[config.mk]
export PLATFORM = ihp-sg13g2
export DESIGN_NAME = debug_dump_tx
export DESIGN_NICKNAME = d
export VERILOG_FILES = /design/src/rtl/debug_dump_tx_pkg.sv /design/src/rtl/debug_dump_tx_word_shifter.sv /design/src/rtl/debug_dump_tx.sv
export SDC_FILE = /design/constraint.sdc
export NUM_CORES = 1
export LEC_CHECK = 0
export BUFFER_PORTS_ARGS = -buffer_cell sg13g2_buf_4
export CORE_UTILIZATION = 40
export CTS_BUF_LIST = sg13g2_buf_2
export CTS_CLUSTER_DIAMETER = 120
export DETAILED_ROUTE_END_ITERATION = 8
export HOLD_SLACK_MARGIN = 0.03
export SYNTH_ARGS = -nofsm -noshare
export SYNTH_HDL_FRONTEND = slang
export SYNTH_SLANG_ARGS = --single-unit
[constraint.sdc]
create_clock -name CLK100MHZ -period 1.3 [get_ports CLK100MHZ]
set_input_delay 0.065 -clock CLK100MHZ [delete_from_list [all_inputs] [get_ports CLK100MHZ]]
set_output_delay 0.065 -clock CLK100MHZ [all_outputs]
set_load 0.005 [all_outputs]
[src/rtl/debug_dump_tx_pkg.sv]
// Shared definitions for the debug dump transmitter: FSM states, frame word
// layout and the command bytes understood by the companion receiver.
package debug_dump_tx_pkg;

  typedef enum logic [2:0] {
    ST_IDLE,
    ST_LOAD,
    ST_LATCH,
    ST_SEND,
    ST_WAIT,
    ST_DONE
  } dump_state_e;

  // Frame layout: PC, CYCLES, register file, then data memory
  localparam int unsigned WORD_PC   = 0;
  localparam int unsigned WORD_CYC  = 1;
  localparam int unsigned WORD_REG0 = 2;

  function automatic int unsigned word_mem0(input int unsigned n_regs);
    return WORD_REG0 + n_regs;
  endfunction

  localparam logic [7:0] CMD_START        = 8'h01;
  localparam logic [7:0] CMD_CONTINUOUS   = 8'h02;
  localparam logic [7:0] CMD_STEP_BY_STEP = 8'h03;
  localparam logic [7:0] CMD_STEP         = 8'h05;
  localparam logic [7:0] CMD_REPROGRAM    = 8'h06;

endpackage

[src/rtl/debug_dump_tx_word_shifter.sv]
// Holds one dump word and presents it a byte at a time, LSB first; the byte
// counter saturates on the last byte so extra shift requests are harmless.
module debug_dump_tx_word_shifter #(
  parameter int unsigned LEN = 32
) (
  input  logic           clk,
  input  logic           rst,
  input  logic           load,
  input  logic [LEN-1:0] word,
  input  logic           shift,
  output logic [7:0]     tx_byte,
  output logic           last_c
);

  localparam int unsigned N_BYTES = LEN / 8;
  localparam int unsigned NB_BIDX = (N_BYTES > 1) ? $clog2(N_BYTES) : 1;
  localparam logic [NB_BIDX-1:0] LAST_BYTE = NB_BIDX'(N_BYTES - 1);

  logic [LEN-1:0]     sh;
  logic [NB_BIDX-1:0] byte_idx;

  always_ff @(posedge clk) begin
    if (rst) begin
      sh       <= '0;
      byte_idx <= '0;
    end else if (load) begin
      sh       <= word;
      byte_idx <= '0;
    end else if (shift && !last_c) begin
      sh       <= sh >> 8;
      byte_idx <= byte_idx + NB_BIDX'(1);
    end
  end

  assign tx_byte = sh[7:0];
  assign last_c  = (byte_idx == LAST_BYTE);

endmodule

[src/rtl/debug_dump_tx.sv]
// Serialises PC, cycle count, register file and data memory to the UART
// transmitter, one byte per start/done handshake.
module debug_dump_tx
  import debug_dump_tx_pkg::*;
#(
  parameter int unsigned LEN         = 32,
  parameter int unsigned N_REGS      = 32,
  parameter int unsigned N_MEM_WORDS = 16,
  parameter int unsigned NB_REG_ADDR = 5,
  parameter int unsigned NB_MEM_ADDR = 10
) (
  input  logic                   CLK100MHZ,
  input  logic                   SWITCH_RESET,
  input  logic                   i_send,
  input  logic [LEN-1:0]         i_pc,
  input  logic [LEN-1:0]         i_cycles,
  output logic [NB_REG_ADDR-1:0] o_reg_addr,
  input  logic [LEN-1:0]         i_reg_data,
  output logic [NB_MEM_ADDR-1:0] o_mem_addr,
  input  logic [LEN-1:0]         i_mem_data,
  output logic [7:0]             o_tx_data,
  output logic                   o_tx_start,
  input  logic                   i_tx_done,
  output logic                   o_busy,
  output logic                   o_done
);

  localparam int unsigned N_WORDS = WORD_REG0 + N_REGS + N_MEM_WORDS;
  localparam int unsigned MEM0    = word_mem0(N_REGS);
  localparam int unsigned NB_WIDX = $clog2(N_WORDS);
  localparam logic [NB_WIDX-1:0] LAST_WORD = NB_WIDX'(N_WORDS - 1);

  dump_state_e        state;
  logic [NB_WIDX-1:0] word_idx;
  logic [NB_WIDX-1:0] next_word_c;
  logic [LEN-1:0]     pc_snap;
  logic [LEN-1:0]     cyc_snap;
  logic [LEN-1:0]     word_c;
  logic               reg_sel_c;
  logic               mem_sel_c;
  logic               last_byte_c;
  logic               load_c;
  logic               shift_c;

  // Word source for LATCH and address target for the following word
  always_comb begin
    next_word_c = word_idx + NB_WIDX'(1);
    reg_sel_c   = (next_word_c >= NB_WIDX'(WORD_REG0)) && (next_word_c < NB_WIDX'(MEM0));
    mem_sel_c   = (next_word_c >= NB_WIDX'(MEM0));
    if (word_idx == NB_WIDX'(WORD_PC))     word_c = pc_snap;
    else if (word_idx == NB_WIDX'(WORD_CYC)) word_c = cyc_snap;
    else if (word_idx < NB_WIDX'(MEM0))      word_c = i_reg_data;
    else                                     word_c = i_mem_data;
  end

  assign load_c  = (state == ST_LATCH);
  assign shift_c = (state == ST_WAIT) && i_tx_done;

  debug_dump_tx_word_shifter #(.LEN(LEN)) u_shifter (
    .clk     (CLK100MHZ),
    .rst     (SWITCH_RESET),
    .load    (load_c),
    .word    (word_c),
    .shift   (shift_c),
    .tx_byte (o_tx_data),
    .last_c  (last_byte_c)
  );

  always_ff @(posedge CLK100MHZ) begin
    if (SWITCH_RESET) begin
      state      <= ST_IDLE;
      word_idx   <= '0;
      pc_snap    <= '0;
      cyc_snap   <= '0;
      o_reg_addr <= '0;
      o_mem_addr <= '0;
      o_tx_start <= 1'b0;
      o_busy     <= 1'b0;
      o_done     <= 1'b0;
    end else begin
      o_tx_start <= 1'b0;
      o_done     <= 1'b0;
      case (state)
        ST_IDLE: begin
          if (i_send) begin
            pc_snap  <= i_pc;
            cyc_snap <= i_cycles;
            word_idx <= '0;
            o_busy   <= 1'b1;
            state    <= ST_LOAD;
          end
        end
        ST_LOAD:  state <= ST_LATCH;
        ST_LATCH: begin
          o_tx_start <= 1'b1;
          state      <= ST_SEND;
        end
        ST_SEND:  state <= ST_WAIT;
        ST_WAIT: begin
          if (i_tx_done) begin
            if (!last_byte_c) begin
              o_tx_start <= 1'b1;
              state      <= ST_SEND;
            end else if (word_idx != LAST_WORD) begin
              word_idx <= next_word_c;
              if (reg_sel_c) o_reg_addr <= NB_REG_ADDR'(next_word_c - NB_WIDX'(WORD_REG0));
              if (mem_sel_c) o_mem_addr <= NB_MEM_ADDR'(next_word_c - NB_WIDX'(MEM0));
              state <= ST_LOAD;
            end else begin
              o_done <= 1'b1;
              o_busy <= 1'b0;
              state  <= ST_DONE;
            end
          end
        end
        ST_DONE:  state <= ST_IDLE;
        default:  state <= ST_IDLE;
      endcase
    end
  end

endmodule

==> results.sh, run 1 <==
export IMPL_outcome="finished with violations"
export IMPL_violations="fanout limit"
export IMPL_ys_types=34
export IMPL_slew_headroom=0.892
export IMPL_die_h_um=206
export IMPL_wirelength_um=31700
export IMPL_hold_end="o_tx_start$_SDFF_PP0_"
export IMPL_cts_num_sinks=122
export IMPL_clkTransAtPathRegs_ps=50
export IMPL_tightest_slew_ps=271
export IMPL_cts_buffer_depth=3
export IMPL_yosys_warnings=1
export IMPL_cts_tree="built"
export IMPL_p_seq_frac=0.651
export IMPL_hold_violations=0
export IMPL_fin_util=0.635
export IMPL_place_hpwl_um=23300
export IMPL_hold_start="SWITCH_RESET"
export IMPL_grt_pass1_wl_um=47900
export IMPL_drv_fanout=1
export IMPL_use_metal2=0.250
export IMPL_grt_usage=0.100
export IMPL_grt_pass1_vias=7023
export IMPL_finalMaxSlewViolations=0
export IMPL_htree_levels=5
export IMPL_fin_crit_ps=1240
export IMPL_powerDensity_mw_per_mm2=457
export IMPL_antenna_cells=0
export IMPL_dp_cells=1040
export IMPL_num_vias=6597
export IMPL_arrival_ps=1580
export IMPL_ys_ff_latch=122
export IMPL_maxCapViolations=0
export IMPL_drc=0
export IMPL_p_switching_w=0.00154
export IMPL_layout_commonest_cell="nand2_1"
export IMPL_syn_instance_count=730
export IMPL_irDropWorstVdd_v=0.00957
export IMPL_p_clk_frac=0.211
export IMPL_area_growth_pct=53.4
export IMPL_r2r_slack_ps=60
export IMPL_fin_crit_sh=0.956
export IMPL_overflow=0
export IMPL_path_class="reg2reg"
export IMPL_die_width_um=206
export IMPL_hold_path_depth=3
export IMPL_core_mm2=0.0284
export IMPL_metal3_usage=0.158
export IMPL_drive_above_1_share=0.215
export IMPL_seq_area_frac_synth=0.508
export IMPL_p_int_w=0.00671
export IMPL_rr_worst_depth=6
export IMPL_power_frac_comb=0.138
export IMPL_antenna_found_initial=0
export IMPL_io_pins=158
export IMPL_top_usage_layer="Metal2"
export IMPL_nNetsFinal=1361
export IMPL_hold_class="in2reg"
export IMPL_netlist_area_mm2=0.0118
export IMPL_critical_path_required_ps=1630
export IMPL_cts_root_buf="buf_2"
export IMPL_gp_congestion=0.498
export IMPL_max_freq_mhz=804
export IMPL_endpoint_kind="register"
export IMPL_tap_cells=0
export IMPL_fin_cells=1233
export IMPL_rows=44
export IMPL_syn_avg_cell_area_um2=16.1
export IMPL_layout_common_cells="nand2_1, buf_4, a21oi_1"
export IMPL_final_antenna_net_count=0
export IMPL_routedWlPerCell_um=25.7
export IMPL_drt_pass1_iter_count=4
export IMPL_fin_skew_ps=17.0
export IMPL_startpoint_type="register"
export IMPL_cts_made_buffers=49
export IMPL_path_max_fanout=8
export IMPL_r2r_start="state[2]$_SDFFE_PP0P_"
export IMPL_finalSetupViolCount=0
export IMPL_switching_share=0.186
export IMPL_clk_latency_ps=440
export IMPL_p_leak_nw=787
export IMPL_worstReg2RegEnd="o_mem_addr[3]$_SDFFE_PP0P_"
export IMPL_start_util=0.414
export IMPL_dieArea_mm2=0.0426
export IMPL_grt_max_degree=17
export IMPL_via_per_inst=5.35
export IMPL_grt_use_metal4=0.00292
export IMPL_portBuffers=157
export IMPL_drt_initial_drc_count=494
[metrics by stage]
step / worst slack (ps) / hold slack [ps] / TNS (ps) / total power, W / cell area [um2]
finish: 56.7 / 166 / 0 / 0.00825 / 18000
detailed placement: 55.7 / 231 / 0 / 0.00630 / 15300
global placement: 77.5 / 231 / 0 / 0.00630 / 15300
CTS: 29.2 / 135 / 0 / 0.00825 / 17900
floorplan: 28.1 / 171 / 0 / 0.00585 / 12600
global route: -3.84 / 110 / -4.40 / 0.00856 / 18000
[critical path, cell delays in order, from the launching register on]
cell      delay [ps]
dfrbpq_1         250
nand2b_2         120
or3_1            230
nor4_2           140
buf_4            160
mux2_1           160
and2_1            70
[registers in the layout, indices dropped and copies added (netlist names)]
signal	flops
cyc_snap	32
pc_snap	32
u_shifter.sh	32
o_mem_addr	7
word_idx	6
o_reg_addr	5
state	3
u_shifter.byte_idx	2
o_busy	1
o_done	1
o_tx_start	1
[logic make-up after synthesis]
group,Yosys count,share of synthesized area
and+or+nand+nor,274,0.187
muxes,28,0.0434
buffers and inverters,82,0.0609
other,1,0.000617
DFF,122,0.508
xor gates and xnor gates,4,0.00494
AOI/OAI and AO/OA,219,0.195
[cell type report]
class,instances,area [um2]
fillers,1450,10400
multi-input cells,525,5100
clock inverters,6,32.7
tie cells,122,885
clock buffers,49,445
flip-flops and latches,122,5980
repair buffers,405,5580
inverters,4,21.8
[worst max-delay path by stage]
stage                                        start                            end  slack, ps
final                        state[2]$_SDFFE_PP0P_     o_mem_addr[3]$_SDFFE_PP0P_         60
after global routing      word_idx[2]$_SDFFE_PP0P_  u_shifter.sh[31]$_SDFFE_PP0P_         -4
after CTS                 word_idx[1]$_SDFFE_PP0P_   u_shifter.sh[9]$_SDFFE_PP0P_         30
after floorplan              state[1]$_SDFFE_PP0P_     o_mem_addr[3]$_SDFFE_PP0P_         30
after global placement    word_idx[1]$_SDFFE_PP0P_  u_shifter.sh[26]$_SDFFE_PP0P_         80
after detailed placement  word_idx[1]$_SDFFE_PP0P_  u_shifter.sh[23]$_SDFFE_PP0P_         60
[synth_stat cells, drive strengths merged]
cell type  instances  area (um2)
a21o              33         419
a21oi            146        1320
a221oi            33         479
a22oi              1        10.8
and2              11        99.8
and3               1        12.7
and4               2        29.0
buf               78         695
dfrbpq           122        5980
inv                4        21.8
mux2              28         510
nand2            174        1260
nand2b            11         111
nand3              3        27.2
nand4              3        32.7
nor2              16         120
nor2b             39         354
nor3               9        81.6
nor4               2        32.7
o21ai              6        54.4
or3                2        27.2
or4                1        14.5
tiehi              1        7.26
xnor2              2        29.0
xor2               2        29.0
[timing repair]
action | CTS | global route
setup endpoints to repair | 0 | 48
resized for setup | 0 | 22
setup buffers | 0 | 6
hold buffers | 132 | 0
endpoints found under the hold margin | 105 | 0
[power by group through the flow]
stage | sequential (W) | combinational, W | clock (W)
6_report | 0.00537 | 0.00114 | 0.00174
2_1_floorplan | 0.00543 | 0.000429 | 0
3_3_place_gp | 0.00544 | 0.000856 | 0
4_1_cts | 0.00537 | 0.00112 | 0.00176
5_1_grt | 0.00538 | 0.00124 | 0.00194
3_5_place_dp | 0.00545 | 0.000857 | 0
[metal layers]
layer   routed length [um]  vias to the layer above
Metal5                   0                        -
Metal4                 995                        0
Metal3               13800                      165
Metal2               16900                     2962
Metal1                   -                     3470
Power figures use the tool's default switching activity.
==> run 2: changes to the inputs <==
--- a/config.mk
+++ b/config.mk
@@ -13,4 +13,5 @@
 export HOLD_SLACK_MARGIN = 0.03
 export SYNTH_ARGS = -nofsm -noshare
 export SYNTH_HDL_FRONTEND = slang
+export SYNTH_HIERARCHICAL = 1
 export SYNTH_SLANG_ARGS = --single-unit
==> run 2 against run 1 <==
Compared with the run above:
- the run still ends with fanout limit unresolved
- non-clock buffer count up 41
- utilization down 0.49 points
- combinational power up 53%
- maximum frequency down 4.3%
- via count up 16%
- die area up 11%
- clock power up 4%
- total power up 12%
- cell count up 14%
- first-iteration DRC count down 5.9%
- clock skew about the same
==> results.sh, run 2 <==
export IMPL_clk_latency_ps=430
export IMPL_seq_area_frac_synth=0.448
export IMPL_cp_startpoint="word_idx[2]$_SDFFE_PP0P_"
export IMPL_cts_num_sinks=122
export IMPL_p_leak_nw=920
export IMPL_dieArea_mm2=0.0473
export IMPL_routedWlPerCell_um=24.8
export IMPL_powerDensity_mw_per_mm2=452
export IMPL_num_vias=7685
export IMPL_layout_commonest_cell="buf_4"
export IMPL_path_class="reg2reg"
export IMPL_grt_pass1_vias=7648
export IMPL_cts_root_buf="buf_2"
export IMPL_arrival_ps=1590
export IMPL_netlist_top_cells_area="dfrbpq_1, a21oi_1, mux2_1, nand2_1, nor2b_1"
export IMPL_ys_ff_latch=122
export IMPL_yosysTopAreaCellShare=0.448
export IMPL_rr_worst_depth=10
export IMPL_syn_avg_cell_area_um2=15.2
export IMPL_finalPower_w=0.00920
export IMPL_grt_max_degree=17
export IMPL_final_antenna_net_count=0
export IMPL_fill_cells=1607
export IMPL_finalSetupTns_ps=0
export IMPL_syn_instance_count=878
export IMPL_place_hpwl_um=25900
export IMPL_ys_flop_type="dfrbpq_1"
export IMPL_wirelength_um=34900
export IMPL_drc=0
export IMPL_hold_violations=0
export IMPL_synth_common_cells="a21oi_1, nand2_1, dfrbpq_1, mux2_1"
export IMPL_start_util=0.413
export IMPL_drt_initial_drc_count=465
export IMPL_regArea_mm2=0.00598
export IMPL_irDropWorstVdd_v=0.0134
export IMPL_via_per_inst=5.45
export IMPL_top_usage_layer="Metal2"
export IMPL_slew_headroom=0.899
export IMPL_drive_above_1_share=0.226
export IMPL_maxCapViolations=0
export IMPL_htree_levels=5
export IMPL_violations="fanout limit"
export IMPL_netlist_area_mm2=0.0133
export IMPL_r2r_start="word_idx[2]$_SDFFE_PP0P_"
export IMPL_dpl_instance_area_mm2=0.0170
export IMPL_use_metal2=0.232
export IMPL_antenna_found_initial=0
export IMPL_io_pins=158
export IMPL_critical_path_required_ps=1590
export IMPL_rsz0062_at_grt="yes"
export IMPL_hold_class="in2reg"
export IMPL_fin_skew_ps=16.6
export IMPL_gp_congestion=0.521
export IMPL_portBuffers=157
export IMPL_fin_crit_sh=0.999
export IMPL_outcome="finished with violations"
export IMPL_endpoint_kind="register"
export IMPL_nNetsFinal=1536
export IMPL_whs_ps=62.1
export IMPL_antenna_cells=0
export IMPL_tap_cells=0
export IMPL_synth_most_common_cell="a21oi_1"
export IMPL_path_max_fanout=8
export IMPL_finalSetupViolCount=0
export IMPL_area_growth_pct=52.7
export IMPL_die_width_um=218
export IMPL_synth_largest_area_cell="dfrbpq_1"
export IMPL_layout_common_cells="buf_4, a21oi_1, nand2_1"
export IMPL_max_freq_mhz=770
export IMPL_multi_input_comb_area_mm2=0.00639
export IMPL_grt_use_metal4=0.00232
export IMPL_final_area_mm2=0.0204
export IMPL_yosys_warnings=4
export IMPL_cts_made_buffers=49
export IMPL_hold_path_depth=5
export IMPL_drt_pass1_iter_count=5
export IMPL_cts_tree="built"
export IMPL_reg_largest_list="cyc_snap x32, pc_snap x32, u_shifter/sh x32"
export IMPL_fin_crit_ps=1300
export IMPL_finalMaxSlewViolations=0
export IMPL_cts_buffer_depth=3
export IMPL_startpoint_type="register"
export IMPL_die_h_um=218
export IMPL_ys_types=32
export IMPL_hold_start="i_mem_data[2]"
export IMPL_tightest_slew_ps=253
export IMPL_metal3_usage=0.144
export IMPL_drv_fanout=1
export IMPL_overflow=0
export IMPL_grt_pass1_wl_um=50600
export IMPL_core_mm2=0.0323
export IMPL_rows=47
export IMPL_fin_util=0.630
export IMPL_grt_usage=0.0923
export IMPL_clkTransAtPathRegs_ps=70
[run 2: metal layers]
layer | wire length [um] | part of all wire
Metal2 | 18600 | 0.53
Metal3 | 14500 | 0.42
Metal4 | 1680 | 0.048
Metal5 | 57 | 0.0016
[run 2: per-stage QoR]
step,worst slack [ps],cells
floorplan,-4.30,998
global route,-93.4,1409
global placement,-29.5,1213
CTS,-4.10,1370
detailed placement,-327,1216
finish,0.974,1409
[run 2: logic make-up after synthesis]
| family | Yosys count | share of synthesized area |
|---|---|---|
| buffers and inverters | 128 | 0.0817 |
| AO/OA/AOI/OAI | 241 | 0.176 |
| AND/OR/NAND/NOR | 310 | 0.191 |
| multiplexers | 75 | 0.102 |
| other | 2 | 0.00109 |
| flip-flops | 122 | 0.448 |
[run 2: layout make-up]
class / count / area share
inverters: 37 / 0.0109
multi-input cells: 626 / 0.314
tie cells: 122 / 0.0435
repair buffers: 446 / 0.314
clock buffers: 50 / 0.0223
clock inverters: 6 / 0.00160
flip-flops and latches: 122 / 0.294
[run 2: where the power goes]
| part | switching (W) | internal (W) |
|---|---|---|
| clock network | 0.00104 | 0.000767 |
| registers | 0.000124 | 0.00554 |
| logic | 0.000790 | 0.000946 |
| total | 0.00195 | 0.00725 |
[run 2: what timing repair did]
| item | CTS | global route |
|---|---|---|
| hold buffers | 95 | 31 |
| endpoints found under the hold margin | 97 | 20 |
| setup buffers | 4 | 8 |
| resized for setup | 14 | 80 |
| endpoints found under the setup margin | 25 | 69 |
| pin swaps | 2 | 18 |
[run 2: critical path: stages (launching register included)]
cell,delay (ps)
dfrbpq_2,210
nor4_2,180
buf_8,140
buf_16,80
buf_16,70
buf_16,70
nor2_2,40
a21oi_2,60
mux2_1,120
inv_1,50
a221oi_1,140
[run 2: final timing paths]
path | to | slack, ps
worst min register to register | o_mem_addr[5]$_SDFFE_PP0P_ | 280
worst min-delay path | u_shifter/sh[2]$_SDFFE_PP0P_ | 60
worst max-delay path | u_shifter/sh[10]$_SDFFE_PP0P_ | 1
worst max register to register | u_shifter/sh[10]$_SDFFE_PP0P_ | 1
==> run 3: changes to the inputs <==
--- a/config.mk
+++ b/config.mk
@@ -10,6 +10,7 @@
 export CTS_BUF_LIST = sg13g2_buf_2
 export CTS_CLUSTER_DIAMETER = 120
 export DETAILED_ROUTE_END_ITERATION = 8
+export GPL_TIMING_DRIVEN = 0
 export HOLD_SLACK_MARGIN = 0.03
 export SYNTH_ARGS = -nofsm -noshare
 export SYNTH_HDL_FRONTEND = slang
==> run 3 against run 2 <==
Compared with the run above:
- the flow finishes with violations (fanout limit, setup timing)
- sequential share of layout area is 0.80 points lower
- sequential power about the same
- clock skew is 19 ps higher
- combinational power up 5%
- non-clock buffer count rose by 25
- clock power about the same
- setup slack worse by 110 ps
- clock-buffer cell count decreased by 1
- design area up 2.9%
- die area is the same
- via count rose by 3.1%
- first-iteration DRC count grew 23%
- critical endpoint is now u_shifter/sh[8]$_SDFFE_PP0P_
==> results.sh, run 3 (same netlist as run 2, synthesis figures left out) <==
export IMPL_tap_cells=0
export IMPL_via_per_inst=5.53
export IMPL_r2r_slack_ps=-110
export IMPL_hold_class="in2reg"
export IMPL_startpoint_type="register"
export IMPL_die_h_um=218
export IMPL_tightest_slew_ps=258
export IMPL_cts_tree="built"
export IMPL_reg_largest_list="cyc_snap x32, pc_snap x32, u_shifter/sh x32"
export IMPL_slew_headroom=0.897
export IMPL_outcome="finished with violations"
export IMPL_drt_initial_drc_count=572
export IMPL_rows=47
export IMPL_hold_end="u_shifter/sh[1]$_SDFFE_PP0P_"
export IMPL_finalSetupTns_ps=-2110
export IMPL_worstReg2RegEnd="u_shifter/sh[8]$_SDFFE_PP0P_"
export IMPL_pre_cts_ws_ps=-745
export IMPL_arrival_ps=1720
export IMPL_fin_crit_ps=1410
export IMPL_irDropWorstVdd_v=0.0158
export IMPL_overflow=0
export IMPL_finalMaxSlewViolations=0
export IMPL_grt_pass1_wl_um=57000
export IMPL_hold_start="i_reg_data[1]"
export IMPL_cts_root_buf="buf_2"
export IMPL_gp_congestion=0.518
export IMPL_drt_pass1_iter_count=5
export IMPL_num_vias=7922
export IMPL_powerDensity_mw_per_mm2=443
export IMPL_htree_levels=5
export IMPL_area_growth_pct=57.1
export IMPL_critical_path_required_ps=1610
export IMPL_nNetsFinal=1561
export IMPL_wirelength_um=38000
export IMPL_fill_cells=1596
export IMPL_drc=0
export IMPL_hold_violations=0
export IMPL_p_leak_nw=891
export IMPL_rr_worst_depth=12
export IMPL_die_width_um=218
export IMPL_grt_usage=0.105
export IMPL_path_max_fanout=8
export IMPL_fin_util=0.648
export IMPL_max_freq_mhz=711
export IMPL_grt_pass1_vias=8255
export IMPL_cts_made_buffers=49
export IMPL_finalPower_w=0.00928
export IMPL_whs_ps=51.3
export IMPL_final_antenna_net_count=0
export IMPL_path_class="reg2reg"
export IMPL_start_util=0.413
export IMPL_rsz0062_at_grt="yes"
export IMPL_setup_slack_ps=-106
export IMPL_dieArea_mm2=0.0473
export IMPL_grt_max_degree=17
export IMPL_maxCapViolations=0
export IMPL_core_mm2=0.0323
export IMPL_finalSetupViolCount=34
export IMPL_antenna_found_initial=0
export IMPL_clkTransAtPathRegs_ps=60
export IMPL_portBuffers=156
export IMPL_routedWlPerCell_um=26.5
export IMPL_drv_fanout=1
export IMPL_fin_crit_sh=1.08
export IMPL_antenna_cells=0
export IMPL_cts_buffer_depth=3
export IMPL_hold_path_depth=6
export IMPL_cts_num_sinks=122
export IMPL_r2r_start="word_idx[2]$_SDFFE_PP0P_"
export IMPL_endpoint_kind="register"
export IMPL_layout_common_cells="buf_4, nand2_1, a21oi_1"
export IMPL_drive_above_1_share=0.273
export IMPL_layout_commonest_cell="buf_4"
export IMPL_place_hpwl_um=28100
export IMPL_clk_latency_ps=450
export IMPL_violations="fanout limit, setup timing"
export IMPL_fin_skew_ps=35.4
export IMPL_io_pins=158
==> run 3: changes by cell type in the layout (fill, tap and decap cells not counted), sizes merged <==
cell,before,now
dlygate4sd3,126,119
buf,370,401
==> run 3: final cells by class <==
cell class              instances  area (um2)  area share
clock inverters                 6        32.7     0.00156
repair buffers                389        5820       0.278
multi-input cells             626        6590       0.315
plain buffers                  82         953      0.0455
clock buffers                  49         445      0.0212
tie cells                     122         885      0.0423
inverters                      37         230      0.0110
flip-flops and latches        122        5990       0.286
==> run 3: per-stage QoR <==
stage | cells | instance area, um2
after detailed placement | 1225 | 17000
after global placement | 1154 | 16500
after floorplan | 998 | 14200
after global routing | 1433 | 20900
final | 1433 | 20900
after CTS | 1410 | 20200
==> run 3: layer usage <==
metal	global-route usage	wire (um)	vias up
Metal5	0	65	-
Metal4	0.00761	1740	8
Metal3	0.154	15300	229
Metal2	0.272	20900	3638
Metal1	-	-	4047
==> run 3: worst max-delay path, stage by stage, from the launching register on <==
cell and delay [ps]:
dfrbpq_2 220, buf_16 80, nor4_2 120, buf_4 150, buf_8 80, buf_16 70, buf_1 80, buf_8 90
buf_16 70, a21oi_2 50, mux2_1 140, inv_2 50, a221oi_1 70
==> run 3: timing repair <==
| action | 4_1_cts | 5_1_grt |
|---|---|---|
| setup buffers | 36 | 10 |
| pin swaps | 23 | 18 |
| endpoints found under the hold margin | 99 | 15 |
| hold buffers | 99 | 20 |
| gates resized for setup | 172 | 59 |
| setup endpoints to repair | 98 | 93 |
==> run 3: worst max path at each step <==
stage,from,endpoint,slack [ps]
floorplan,u_shifter/byte_idx[0]$_SDFFE_PP0P_,o_mem_addr[3]$_SDFFE_PP0P_,-4
global placement,u_shifter/byte_idx[1]$_SDFFE_PP0P_,o_mem_addr[0]$_SDFFE_PP0P_,-340
detailed placement,state[0]$_SDFFE_PP0P_,u_shifter/sh[10]$_SDFFE_PP0P_,-750
CTS,word_idx[1]$_SDFFE_PP0P_,u_shifter/sh[23]$_SDFFE_PP0P_,-80
global route,word_idx[2]$_SDFFE_PP0P_,u_shifter/sh[18]$_SDFFE_PP0P_,-210
finish,word_idx[2]$_SDFFE_PP0P_,u_shifter/sh[8]$_SDFFE_PP0P_,-110
==> run 3: power by group <==
| group | internal (W) | switching (W) |
|---|---|---|
| Combinational | 0.000958 | 0.000866 |
| Sequential | 0.00554 | 0.000122 |
| Clock | 0.000753 | 0.00105 |
| Total | 0.00725 | 0.00203 |
